===== src/rtl/trap_ctrl.sv =====
// Commit-end trap controller: flushes the pipeline, emits trap CSR updates and a fetch redirect.
// Optional macro TRAP_VECTORED_EN: vectored interrupt entry when mtvec mode bits are 2'b01.
module trap_ctrl #(
    parameter int unsigned FLUSH_CYCLES = 2,
    parameter logic [31:0] RESET_PC     = 32'h8000_0000
) (
    input  logic        i_clk,
    input  logic        i_rst_n,
    input  logic        i_valid,
    input  logic [31:0] i_pc,
    input  logic        i_except_valid,
    input  logic [3:0]  i_except_kind,
    input  logic [31:0] i_except_tval,
    input  logic        i_half,
    input  logic        i_trap_ebreak,
    input  logic [3:0]  i_int_cause,
    input  logic [31:0] i_mtvec,
    input  logic [31:0] i_mepc,
    output logic        o_flush,
    output logic        o_redirect_valid,
    output logic [31:0] o_redirect_pc,
    output logic        o_csr_we,
    output logic [31:0] o_mepc,
    output logic [31:0] o_mcause,
    output logic [31:0] o_mtval,
    output logic        o_mret,
    output logic        o_busy
);

    localparam logic [3:0] K_NONE = 4'd0,  K_INTERRUPT = 4'd1, K_PC_MISALIGN = 4'd2,
                           K_MISPRED = 4'd3, K_FLUSH = 4'd4, K_LOAD_MISALIGN = 4'd5,
                           K_STORE_MISALIGN = 4'd6, K_TRAP = 4'd7, K_INVALID = 4'd8,
                           K_SYS = 4'd9, K_MRET = 4'd10;
    localparam int unsigned CW = (FLUSH_CYCLES > 1) ? $clog2(FLUSH_CYCLES) : 1;

    typedef enum logic [1:0] {ST_IDLE, ST_FLUSH, ST_REDIRECT} state_t;

    state_t        r_state;
    logic [CW-1:0] r_cnt;
    logic [3:0]    r_kind;
    logic [31:0]   r_pc;
    logic [31:0]   r_tval;
    logic          r_half;
    logic [31:0]   r_last_pc;
    logic          r_flush, r_redirect_valid, r_csr_we, r_mret;
    logic [31:0]   r_mepc, r_mcause, r_mtval;
`ifdef TRAP_VECTORED_EN
    logic [3:0]    r_int_cause;
`endif

    logic          w_accept;
    logic          w_known;
    logic [3:0]    w_kind_in;
    logic [31:0]   w_tval_in;
    logic          w_is_trap_in;
    logic [31:0]   w_mcause_in;
    logic [31:0]   w_mtval_in;
    logic [31:0]   w_trap_pc;
    logic [31:0]   w_target;

    assign w_accept  = (r_state == ST_IDLE) && i_valid && i_except_valid && (i_except_kind != K_NONE);
    // Kinds 11..15 are folded into INVALID_INSTR with a zero tval.
    assign w_known   = (i_except_kind <= K_MRET);
    assign w_kind_in = w_known ? i_except_kind : K_INVALID;
    assign w_tval_in = w_known ? i_except_tval : 32'h0;

    // NOTE: every always_comb output gets a default first so no latch is inferred.
    always_comb begin
        w_is_trap_in = 1'b1;
        w_mcause_in  = 32'h0;
        w_mtval_in   = 32'h0;
        case (w_kind_in)
            K_INTERRUPT:      w_mcause_in = {1'b1, 27'b0, i_int_cause};
            K_PC_MISALIGN:    w_mtval_in  = w_tval_in;
            K_LOAD_MISALIGN:  begin w_mcause_in = 32'd4; w_mtval_in = w_tval_in; end
            K_STORE_MISALIGN: begin w_mcause_in = 32'd6; w_mtval_in = w_tval_in; end
            K_TRAP:           w_mcause_in = i_trap_ebreak ? 32'd3 : 32'd11;
            K_INVALID:        begin w_mcause_in = 32'd2; w_mtval_in = w_tval_in; end
            default:          w_is_trap_in = 1'b0;
        endcase
    end

    // mtvec and mepc are consumed live during the REDIRECT cycle.
    always_comb begin
        w_trap_pc = i_mtvec & ~32'h3;
`ifdef TRAP_VECTORED_EN
        if ((r_kind == K_INTERRUPT) && (i_mtvec[1:0] == 2'b01))
            w_trap_pc = (i_mtvec & ~32'h3) + {26'b0, r_int_cause, 2'b00};
`endif
        case (r_kind)
            K_MISPRED:       w_target = r_tval;
            K_FLUSH, K_SYS:  w_target = r_pc + (r_half ? 32'd2 : 32'd4);
            K_MRET:          w_target = i_mepc & ~32'h1;
            default:         w_target = w_trap_pc;
        endcase
    end

    // NOTE: all state updates use non-blocking assignments so every register samples pre-edge values.
    always_ff @(posedge i_clk) begin
        if (!i_rst_n) begin
            r_state          <= ST_IDLE;
            r_cnt            <= '0;
            r_kind           <= K_NONE;
            r_pc             <= 32'h0;
            r_tval           <= 32'h0;
            r_half           <= 1'b0;
            r_last_pc        <= RESET_PC;
            r_flush          <= 1'b0;
            r_redirect_valid <= 1'b0;
            r_csr_we         <= 1'b0;
            r_mret           <= 1'b0;
            r_mepc           <= 32'h0;
            r_mcause         <= 32'h0;
            r_mtval          <= 32'h0;
`ifdef TRAP_VECTORED_EN
            r_int_cause      <= 4'h0;
`endif
        end else begin
            r_csr_we         <= 1'b0;
            r_redirect_valid <= 1'b0;
            r_mret           <= 1'b0;
            case (r_state)
                ST_IDLE: begin
                    if (w_accept) begin
                        r_state  <= ST_FLUSH;
                        r_cnt    <= CW'(FLUSH_CYCLES - 1);
                        r_kind   <= w_kind_in;
                        r_pc     <= i_pc;
                        r_tval   <= w_tval_in;
                        r_half   <= i_half;
                        r_flush  <= 1'b1;
                        r_csr_we <= w_is_trap_in;
                        if (w_is_trap_in) begin
                            r_mepc   <= i_pc;
                            r_mcause <= w_mcause_in;
                            r_mtval  <= w_mtval_in;
                        end
`ifdef TRAP_VECTORED_EN
                        r_int_cause <= i_int_cause;
`endif
                    end
                end
                ST_FLUSH: begin
                    if (r_cnt == '0) begin
                        r_state          <= ST_REDIRECT;
                        r_flush          <= 1'b0;
                        r_redirect_valid <= 1'b1;
                        r_mret           <= (r_kind == K_MRET);
                    end else begin
                        r_cnt <= r_cnt - 1'b1;
                    end
                end
                default: begin
                    r_state   <= ST_IDLE;
                    r_last_pc <= w_target;
                end
            endcase
        end
    end

    assign o_flush          = r_flush;
    assign o_redirect_valid = r_redirect_valid;
    assign o_redirect_pc    = (r_state == ST_REDIRECT) ? w_target : r_last_pc;
    assign o_csr_we         = r_csr_we;
    assign o_mepc           = r_mepc;
    assign o_mcause         = r_mcause;
    assign o_mtval          = r_mtval;
    assign o_mret           = r_mret;
    assign o_busy           = (r_state != ST_IDLE);

endmodule

===== config.mk =====
export PLATFORM = asap7
export DESIGN_NAME = trap_ctrl
export DESIGN_NICKNAME = d
export VERILOG_FILES = /design/src/rtl/trap_ctrl.sv
export SDC_FILE = /design/constraint.sdc
export NUM_CORES = 1
export LEC_CHECK = 0
export BUFFER_PORTS_ARGS = -buffer_cell BUFx2_ASAP7_75t_R
export CELL_PAD_IN_SITES_DETAIL_PLACEMENT = 1
export CELL_PAD_IN_SITES_GLOBAL_PLACEMENT = 1
export CORE_ASPECT_RATIO = 1.5
export CORE_MARGIN = 0.5
export CORE_UTILIZATION = 38
export CORNER = WC
export CTS_CLUSTER_SIZE = 24
export DETAILED_ROUTE_END_ITERATION = 10
export PLACE_DENSITY = 0.82
export SYNTH_ARGS = -nofsm -noshare
export SYNTH_HDL_FRONTEND = slang
export SYNTH_SLANG_ARGS = --single-unit

===== constraint.sdc =====
# times in ps, capacitances in fF
create_clock -name i_clk -period 463 [get_ports i_clk]
set_input_delay 69.45 -clock i_clk [delete_from_list [all_inputs] [get_ports i_clk]]
set_output_delay 69.45 -clock i_clk [all_outputs]
set_load 1 [all_outputs]

# [After elaboration in Yosys (flattened, before gate mapping)]
# Cells that the tools add are included.
[word_totals] in_bits=142 rom_bits=0 latchBits=0 mem_bits_rw=0 out_inout_bits=133 wordCells=70 reg_bits=204 mem_count=0
[classes] eq_ne=14 bitwise_logic=2 n_mux=18 div=0 shifts=0 order_cmp=1 n_reduce_logical=19 mul=0 addsub=2
[ops] cell="$pmux W32 S5" n=1
[ops] cell="$mux W32" n=3
[ops] cell="$pmux W32 S3" n=1
[ops] cell="$add A32 B3 Y32" n=1
[ops] cell="$eq A4 B3 Y1 const B" n=4
[ops] cell="$eq A4 B4 Y1 const B" n=3
[ops] cell="$reduce_and A3 Y1" n=3
[ops] cell="$eq A4 B2 Y1 const B" n=2
[ops] cell="$mux W4" n=2
[ops] cell="$reduce_and A2 Y1" n=4
[ops] cell="$reduce_or A6 Y1" n=1
[ops] cell="$mux W1" n=5
[ops] cell="$eq A4 B1 Y1 const B" n=1
[ops] cell="$le A4 B4 Y1 const B" n=1
[ops] cell="$mux W2" n=2
[ops] cell="$ne A2 B2 Y1 const B" n=2
[ops] cell="$pmux W1 S2" n=2
[ops] cell="$pmux W2 S2" n=1
[ops] cell="$reduce_bool A2 Y1" n=2
[ops] cell="$reduce_bool A4 Y1" n=1
[ops] cell="$reduce_or A2 Y1" n=2
[ops] cell="$reduce_or A4 Y1" n=1
[ops] cell="$logic_and A1 B1 Y1" n=3
[ops] cell="$mux W3" n=1
[ops] cell="6 further kinds" n=7

# [Logic depth before layout (Yosys ltp)]
# Gate-level depths: netlist (run 1).
[depth] depth_word=6 ltp_mapped=8 ltp_nobuf=6

# [Worst setup path after synthesis (run 1)]
# Ideal clock, no wire load.
[synth_timing] kind="register to output" startpoint="register r_pc[9]" endpoint="output o_redirect_pc[29]" slack_ps=-45.7 stages_incl_launch_ff=7 t_arrival_ps=439.3 required_time_ps=393.6 n_path_buf=0 path_cell_list="DFFHQNx1 > OR4x1 > OR2x2 > OR3x2 > OR4x1 > AO221x1 > AOI22x1"
[synth_via] elab_chain_cells=3
[synth_lines] item="start: declaration" line="41" text="logic [31:0] r_pc;"
[synth_lines] item="start signal: assignment" line="128" text="r_pc <= i_pc;"
[synth_lines] item="$add A32 B3 Y32" line="92" text="K_FLUSH, K_SYS: w_target = r_pc + (r_half ? 32'd2 : 32'd4);"
[synth_lines] item="$pmux W32 S3" line="90" text="case (r_kind)"
[synth_lines] item="$mux W32" line="163" text="assign o_redirect_pc = (r_state == ST_REDIRECT) ? w_target : r_last_pc;"
[synth_lines] item="end: declaration" line="21" text="output logic [31:0] o_redirect_pc,"
# Every way passes these cells.

# [Final worst setup path (run 1)]
[layout_timing] startpoint="register r_pc[10]" endpoint="output o_redirect_pc[29]"
# Same word-level chain as after synthesis.

==> impl_metrics.toml, run 1 <==
[placement]
place_ws_ps = -67.8
dpl.cell_count = 1482
gp_congestion = 0.555
port_buffers = 244
hpwl_um = 2710

[timing]
rsz0062_at_grt = "yes"
setup_violations = 38
fmaxAchievable_ghz = 1.55
slew_headroom_pct = 33.6
period_minus_slack_ps = 645
fin_crit_sh_pct = 139
tightest_slew_ps = 213
slew_viol_final = 0
skew_ps = 9.45
hold_viol = 0
fin_ws_ps = -182

[detailed_routing]
ant_nets = 0
post_drt_via_cell_ratio = 6.88
route.detailed.wl_per_inst_um = 2.29
wl_m2_um = 1380
drt_pass1_iterations = 4
vias = 10500
drtIter0Drc = 165
drt_wl_total_um = 3510
drc = 0
topRoutingLayerUsed = "M5"
wl_m4_um = 293
wl_m3_um = 1710

[min_path]
holdPathStages = 2
hold_class = "in2reg"

[run_status]
status = "finished, violations left"
violations = "setup timing"

[synth]
yosysSeqAreaShare_pct = 37.3
synth_top_cells_by_area = "DFFHQNx1 37%, BUFx2 8.8%, OA211x2 8.2%"
synth_top_area_share_pct = 37.3
ys.warnings.count = 1
yosys.area.top_type = "DFFHQNx1"
syn_avg_cell_area_um2 = 0.123
syn-cell-area_um2 = 139
ys_types = 36
synthCells = 1122
synth_seq_cells = 177

[cells_and_area]
fill_cells = 2398
area_growth_pct = 21.1
stdcell_count = 1530
nets = 1487
regArea_um2 = 51.6
final_layout_size_suffix_gt1_share_pct = 54.0
multi_input_area_um2 = 66.3
insertedDiodeCount = 0

[power]
clock_power_share_pct = 44.0
total_leakage_power_uw = 2.34
comb_power_share_pct = 15.3
power_switching_share_pct = 24.4
p_per_area_nw_per_um2 = 5720
power.internal_uw = 723
switching_power_uw = 234
finalPower_uw = 960
p_seq_share_pct = 40.7
vdd_drop_max_mv = 2.53

[floorplan]
core_area_um2 = 360
rows = 86
die_h_um = 24.4
start_util_pct = 38.5
die_w_um = 16.6
fp.dieArea_um2 = 404
io_pins = 275

[clock_network]
clock-root-buffer = "BUFx8"
htreeDepth = 4
worstSkewPairLatency_ps = 116
cts_tree = "built"
clk_path_buf_depth = 2
cts_buffers = 17
clkTransAtPathRegs_ps = 22
cts_sinks = 177

[critical_path]
crit_required_ps = 394
crit_path_start_kind = "flop"
worst-setup-path-type = "reg2out"
crit_fanout = 4
endpoint_kind = "output pin"
critical-path-top-delay-family = "simple AND/OR/NAND/NOR gates"
critical_path_buf_inv_count = 1
cp_common_cell = "OR4x1"
arrival_ps = 576
crit_chain = "OR4x1 -> OR2x2 -> OR3x2 -> OR4x1 -> AO221x1 -> AOI22x1 -> BUFx3"
cp_num_cells = 7
rr_worst_depth = 8
crit_path_max_incr_delay_ps = 82
critPathSlowestCell = "DFFHQNx1"

[global_routing]
grt_start_max_net_pins = 74
grt_usage_pct = 10.4
grt.overflow.total = 0
grt_pass1_vias = 10300
grt_pass1_wl_um = 5330

[flow_run]
maxCapViolations = 0
[worst reg2reg max path, stage delays in order, from the launching register on]
cell and delay [ps]:
DFFHQNx1 82, OR4x1 76, OR2x2 43, OR4x2 92
OR5x1 80, AND4x1 32, BUFx2 31, BUFx3 27
AOI21x1 17
[routing by layer]
metal  vias to the layer above  track usage, %
M1                        4142               -
M7                           -               0
M3                         541            21.2
M4                         135            3.80
M6                           0               0
M2                        5702            22.6
M5                           0            3.16
[sequential cells by signal, summed over array words and instances, names as in the netlist]
register / cells
o_csr_we: 1
o_flush: 1
o_mcause: 5
o_mepc: 32
o_mret: 1
o_mtval: 32
o_redirect_valid: 1
r_cnt: 1
r_half: 1
r_kind: 4
r_last_pc: 32
r_pc: 32
r_state: 2
r_tval: 32
[synthesized netlist by cell type, drive strengths merged]
cell type / instances
AOI22: 4
AOI211: 2
XNOR2: 3
OR5: 3
AND3: 15
NAND2: 85
TIELO: 1
AND4: 8
AO32: 3
XOR2: 12
AND2: 87
AO211: 1
OR4: 17
OA21: 40
AO31: 1
INV: 136
OAI21: 9
AO222: 28
AO221: 3
NOR2: 13
AO21: 41
BUF: 194
AO22: 68
DFFHQN: 177
OA211: 97
AOI21: 6
OR3: 17
OR2: 46
AOI221: 3
OAI22: 2
[layout make-up]
type	count	share of cell area [%]
inverters	136	3.59
clock inverters	9	0.808
well taps	172	2.99
tie cells	27	0.704
repair buffers	371	17.5
multi-input cells	615	39.5
clock buffers	23	4.12
flip-flops and latches	177	30.8
[metrics by stage]
step	setup TNS (ps)	instance area [µm²]	utilization, %	hold slack [ps]
2_1_floorplan	-668	140	-	89.3
3_3_place_gp	-1409	157	43.7	92.3
3_5_place_dp	-1532	157	43.7	91.7
4_1_cts	-5609	166	46.3	2.28
5_1_grt	-6038	168	46.6	0.719
6_report	-5459	168	46.6	7.24
[kinds of logic after synthesis]
family / share of synthesized area [%]
flops: 37.3
compound gates: 27.2
buf+inv: 15.0
simple gates: 18.8
xor+xnor: 1.74
other cells: 0.0316
[power by group through the flow]
stage                     clock network [µW]  registers (µW)  logic (µW)
after detailed placement                   0             402         143
after CTS                                427             391         146
after global routing                     436             391         155
final                                    422             391         147
after floorplan                            0             404         106
after global placement                     0             402         142
[path summary, 6_finish.rpt]
check,from,to,slack [ps]
worst max-delay path,r_pc[10],o_redirect_pc[29],-182
worst min-delay path,i_pc[5],r_pc[5],7
worst max register to register,r_pc[10],r_last_pc[31],-42
worst min register to register,r_last_pc[25],r_last_pc[25],93
[cell usage in the layout (no fill, tap or decap), drive strengths merged, types with 3 or more instances in the layout]
master  instances
XOR2           12
DFFHQN        177
OR2            46
AO32            3
OR3            17
AOI21           6
XNOR2           3
AO21           41
AO221           3
OR4            17
NOR2           13
AO222          28
OR5             3
OA21           40
AO22           68
AND4            8
AND2           87
INV           143
TIELO          27
NAND2          86
BUF           394
OAI21           9
AOI22           4
AND3           15
OA211          97
AOI221          3
[timing repair]
action | CTS | global route
setup endpoints to repair | 36 | 38
setup buffers | 8 | 7
resized for setup | 20 | 35
hold endpoints to repair | 0 | 1
hold buffers | 0 | 1
pin swaps | 18 | 12
gates cloned | 1 | 0
No activity file was read; power rests on OpenSTA's default activity.
==> run 2: changes to the inputs <==
Settings changed: CORE_UTILIZATION 38 to 43, CTS_BUF_LIST from default to BUFx8_ASAP7_75t_R, PLACE_DENSITY 0.82 to 0.87.
Clock period 463 ps to 710 ps, I/O delays scaled along.
==> run 2 against run 1 <==
Clock power shrank 60%. Largest power group is now registers. Combinational power shrank 40%. Sequential power shrank 35%. Register-to-register slack gained 190 ps. Non-clock buffer count shrank 88. Worst hold slack gained 55 ps. Wire length shrank 3.8%. Clock skew shrank 2.9 ps. The run now ends clean. Critical path depth is the same.
==> impl_metrics.toml, run 2 (synthesized netlist as in run 1, its figures left out) <==
[clock_network]
cts_buffers = 17
cts_tree = "built"
cts_sinks = 177
clock-root-buffer = "BUFx8"
hold_buffers = 0
clk_path_buf_depth = 2
clkTransAtPathRegs_ps = 27
htreeDepth = 4
worstSkewPairLatency_ps = 94

[timing]
fin_crit_sh_pct = 99.3
rsz0062_at_grt = "yes"
slew_viol_final = 0
slew_headroom_pct = 27.9
holdWs_ps = 62.3
hold_viol = 0
tightest_slew_ps = 231
skew_ps = 6.56
fmaxAchievable_ghz = 1.42
period_minus_slack_ps = 705
setup_violations = 0

[placement]
port_buffers = 244
hpwl_um = 2460
dpl-instance-area_um2 = 149
gp_congestion = 0.558

[global_routing]
grt_start_max_net_pins = 98
grt_pass1_wl_um = 5090
grt_usage_pct = 11.2
grt.overflow.total = 0
grt_pass1_vias = 9907

[floorplan]
start_util_pct = 43.4
core_area_um2 = 319
rows = 81
fp.dieArea_um2 = 360
io_pins = 275
die_h_um = 23.0
die_w_um = 15.7

[power]
comb_power_share_pct = 17.3
clock_power_share_pct = 32.9
power_switching_share_pct = 26.2
p_seq_share_pct = 49.8
total_leakage_power_uw = 2.04
vdd_drop_max_mv = 1.26
p_per_area_nw_per_um2 = 3280
switching_power_uw = 134
power.internal_uw = 376

[min_path]
hold_class = "in2reg"

[cells_and_area]
final_layout_size_suffix_gt1_share_pct = 50.8
area_growth_pct = 12.5
layout_commonest_cell = "BUFx2"
final_cell_mix = "271 x BUFx2, 176 x DFFHQNx1, 132 x INVx1"
final_cell_area_um2 = 156
nets = 1400
insertedDiodeCount = 0

[detailed_routing]
drt_wl_total_um = 3380
route.detailed.wl_per_inst_um = 2.36
wl_m4_um = 307
ant_nets = 0
vias = 10400
wl_m2_um = 1270
drt_pass1_iterations = 4
post_drt_via_cell_ratio = 7.24
drtIter0Drc = 169
drc = 0
wl_m3_um = 1650

[critical_path]
crit_path_start_kind = "flop"
endpoint_kind = "output pin"
crit_required_ps = 604
worst-setup-path-type = "reg2out"
arrival_ps = 598
crit_fanout = 13

[flow_run]
maxCapViolations = 0

[run_status]
status = "finished, final reports clean"
[run 2: cell types whose count changed in the layout (fill, tap and decap cells not counted), sizes merged]
cell / previous run / this run
BUF: 394 / 303
INV: 143 / 147
AND4: 8 / 10
CKINVDC: 2 / 1
NAND2: 86 / 85
[run 2: final timing paths]
check	start	end	slack, ps	depth (start not counted)
max reg2reg	r_state[1]	o_mtval[19]	144	6
max	r_pc[3]	o_redirect_pc[29]	5	7
min reg2reg	r_last_pc[25]	r_last_pc[25]	95	1
min	i_half	r_half	62	2
[run 2: final cells by class]
cell class | instances | area [µm²]
clock buffer | 20 | 3.50
clock inverter | 12 | 1.22
fill | 2177 | 163
inverter | 136 | 6.02
multi-input combinational | 616 | 66.4
sequential | 177 | 51.6
tap | 162 | 4.72
tie | 27 | 1.18
timing repair buffer | 283 | 21.2
[run 2: power by group through the flow]
stage / logic, µW / registers (µW) / clock network, µW
global placement: 83.7 / 264 / 0
detailed placement: 84.5 / 265 / 0
floorplan: 69.7 / 263 / 0
CTS: 88.0 / 255 / 171
global route: 93.1 / 255 / 177
finish: 88.4 / 255 / 169
[run 2: per-layer routing]
metal  up-vias  global-route usage [%]  share of wire [%]
M4         149                    3.53                9.1
M7           -                       0                  0
M6           0                       0                  0
M5           0                    3.96                4.4
M1        3973                       -                  -
M3         612                    23.0                 49
M2        5648                    24.2                 38
[run 2: critical path, stage by stage (launching register included)]
cell      delay [ps]
DFFHQNx1          96
OR2x2             52
AO211x2           62
OR3x2             83
OR4x1             74
AO221x1           61
AOI22x1           32
BUFx2             39
[run 2: repair_timing]
item	in CTS	in global routing
pin swaps	3	4
gates cloned	2	0
resized for setup	10	2
setup buffers	14	10
endpoints found under the setup margin	27	17
[run 2: per-stage QoR]
stage               total power (µW)  TNS (ps)  std cells  utilization, %  setup WS [ps]
floorplan                        333         0       1148               -            164
global route                     526     -10.5       1433            48.9          -10.5
CTS                              514         0       1423            48.6          0.675
detailed placement               349         0       1375            46.7           75.3
global placement                 348         0       1375            46.7           81.2
finish                           512         0       1433            48.9           5.22
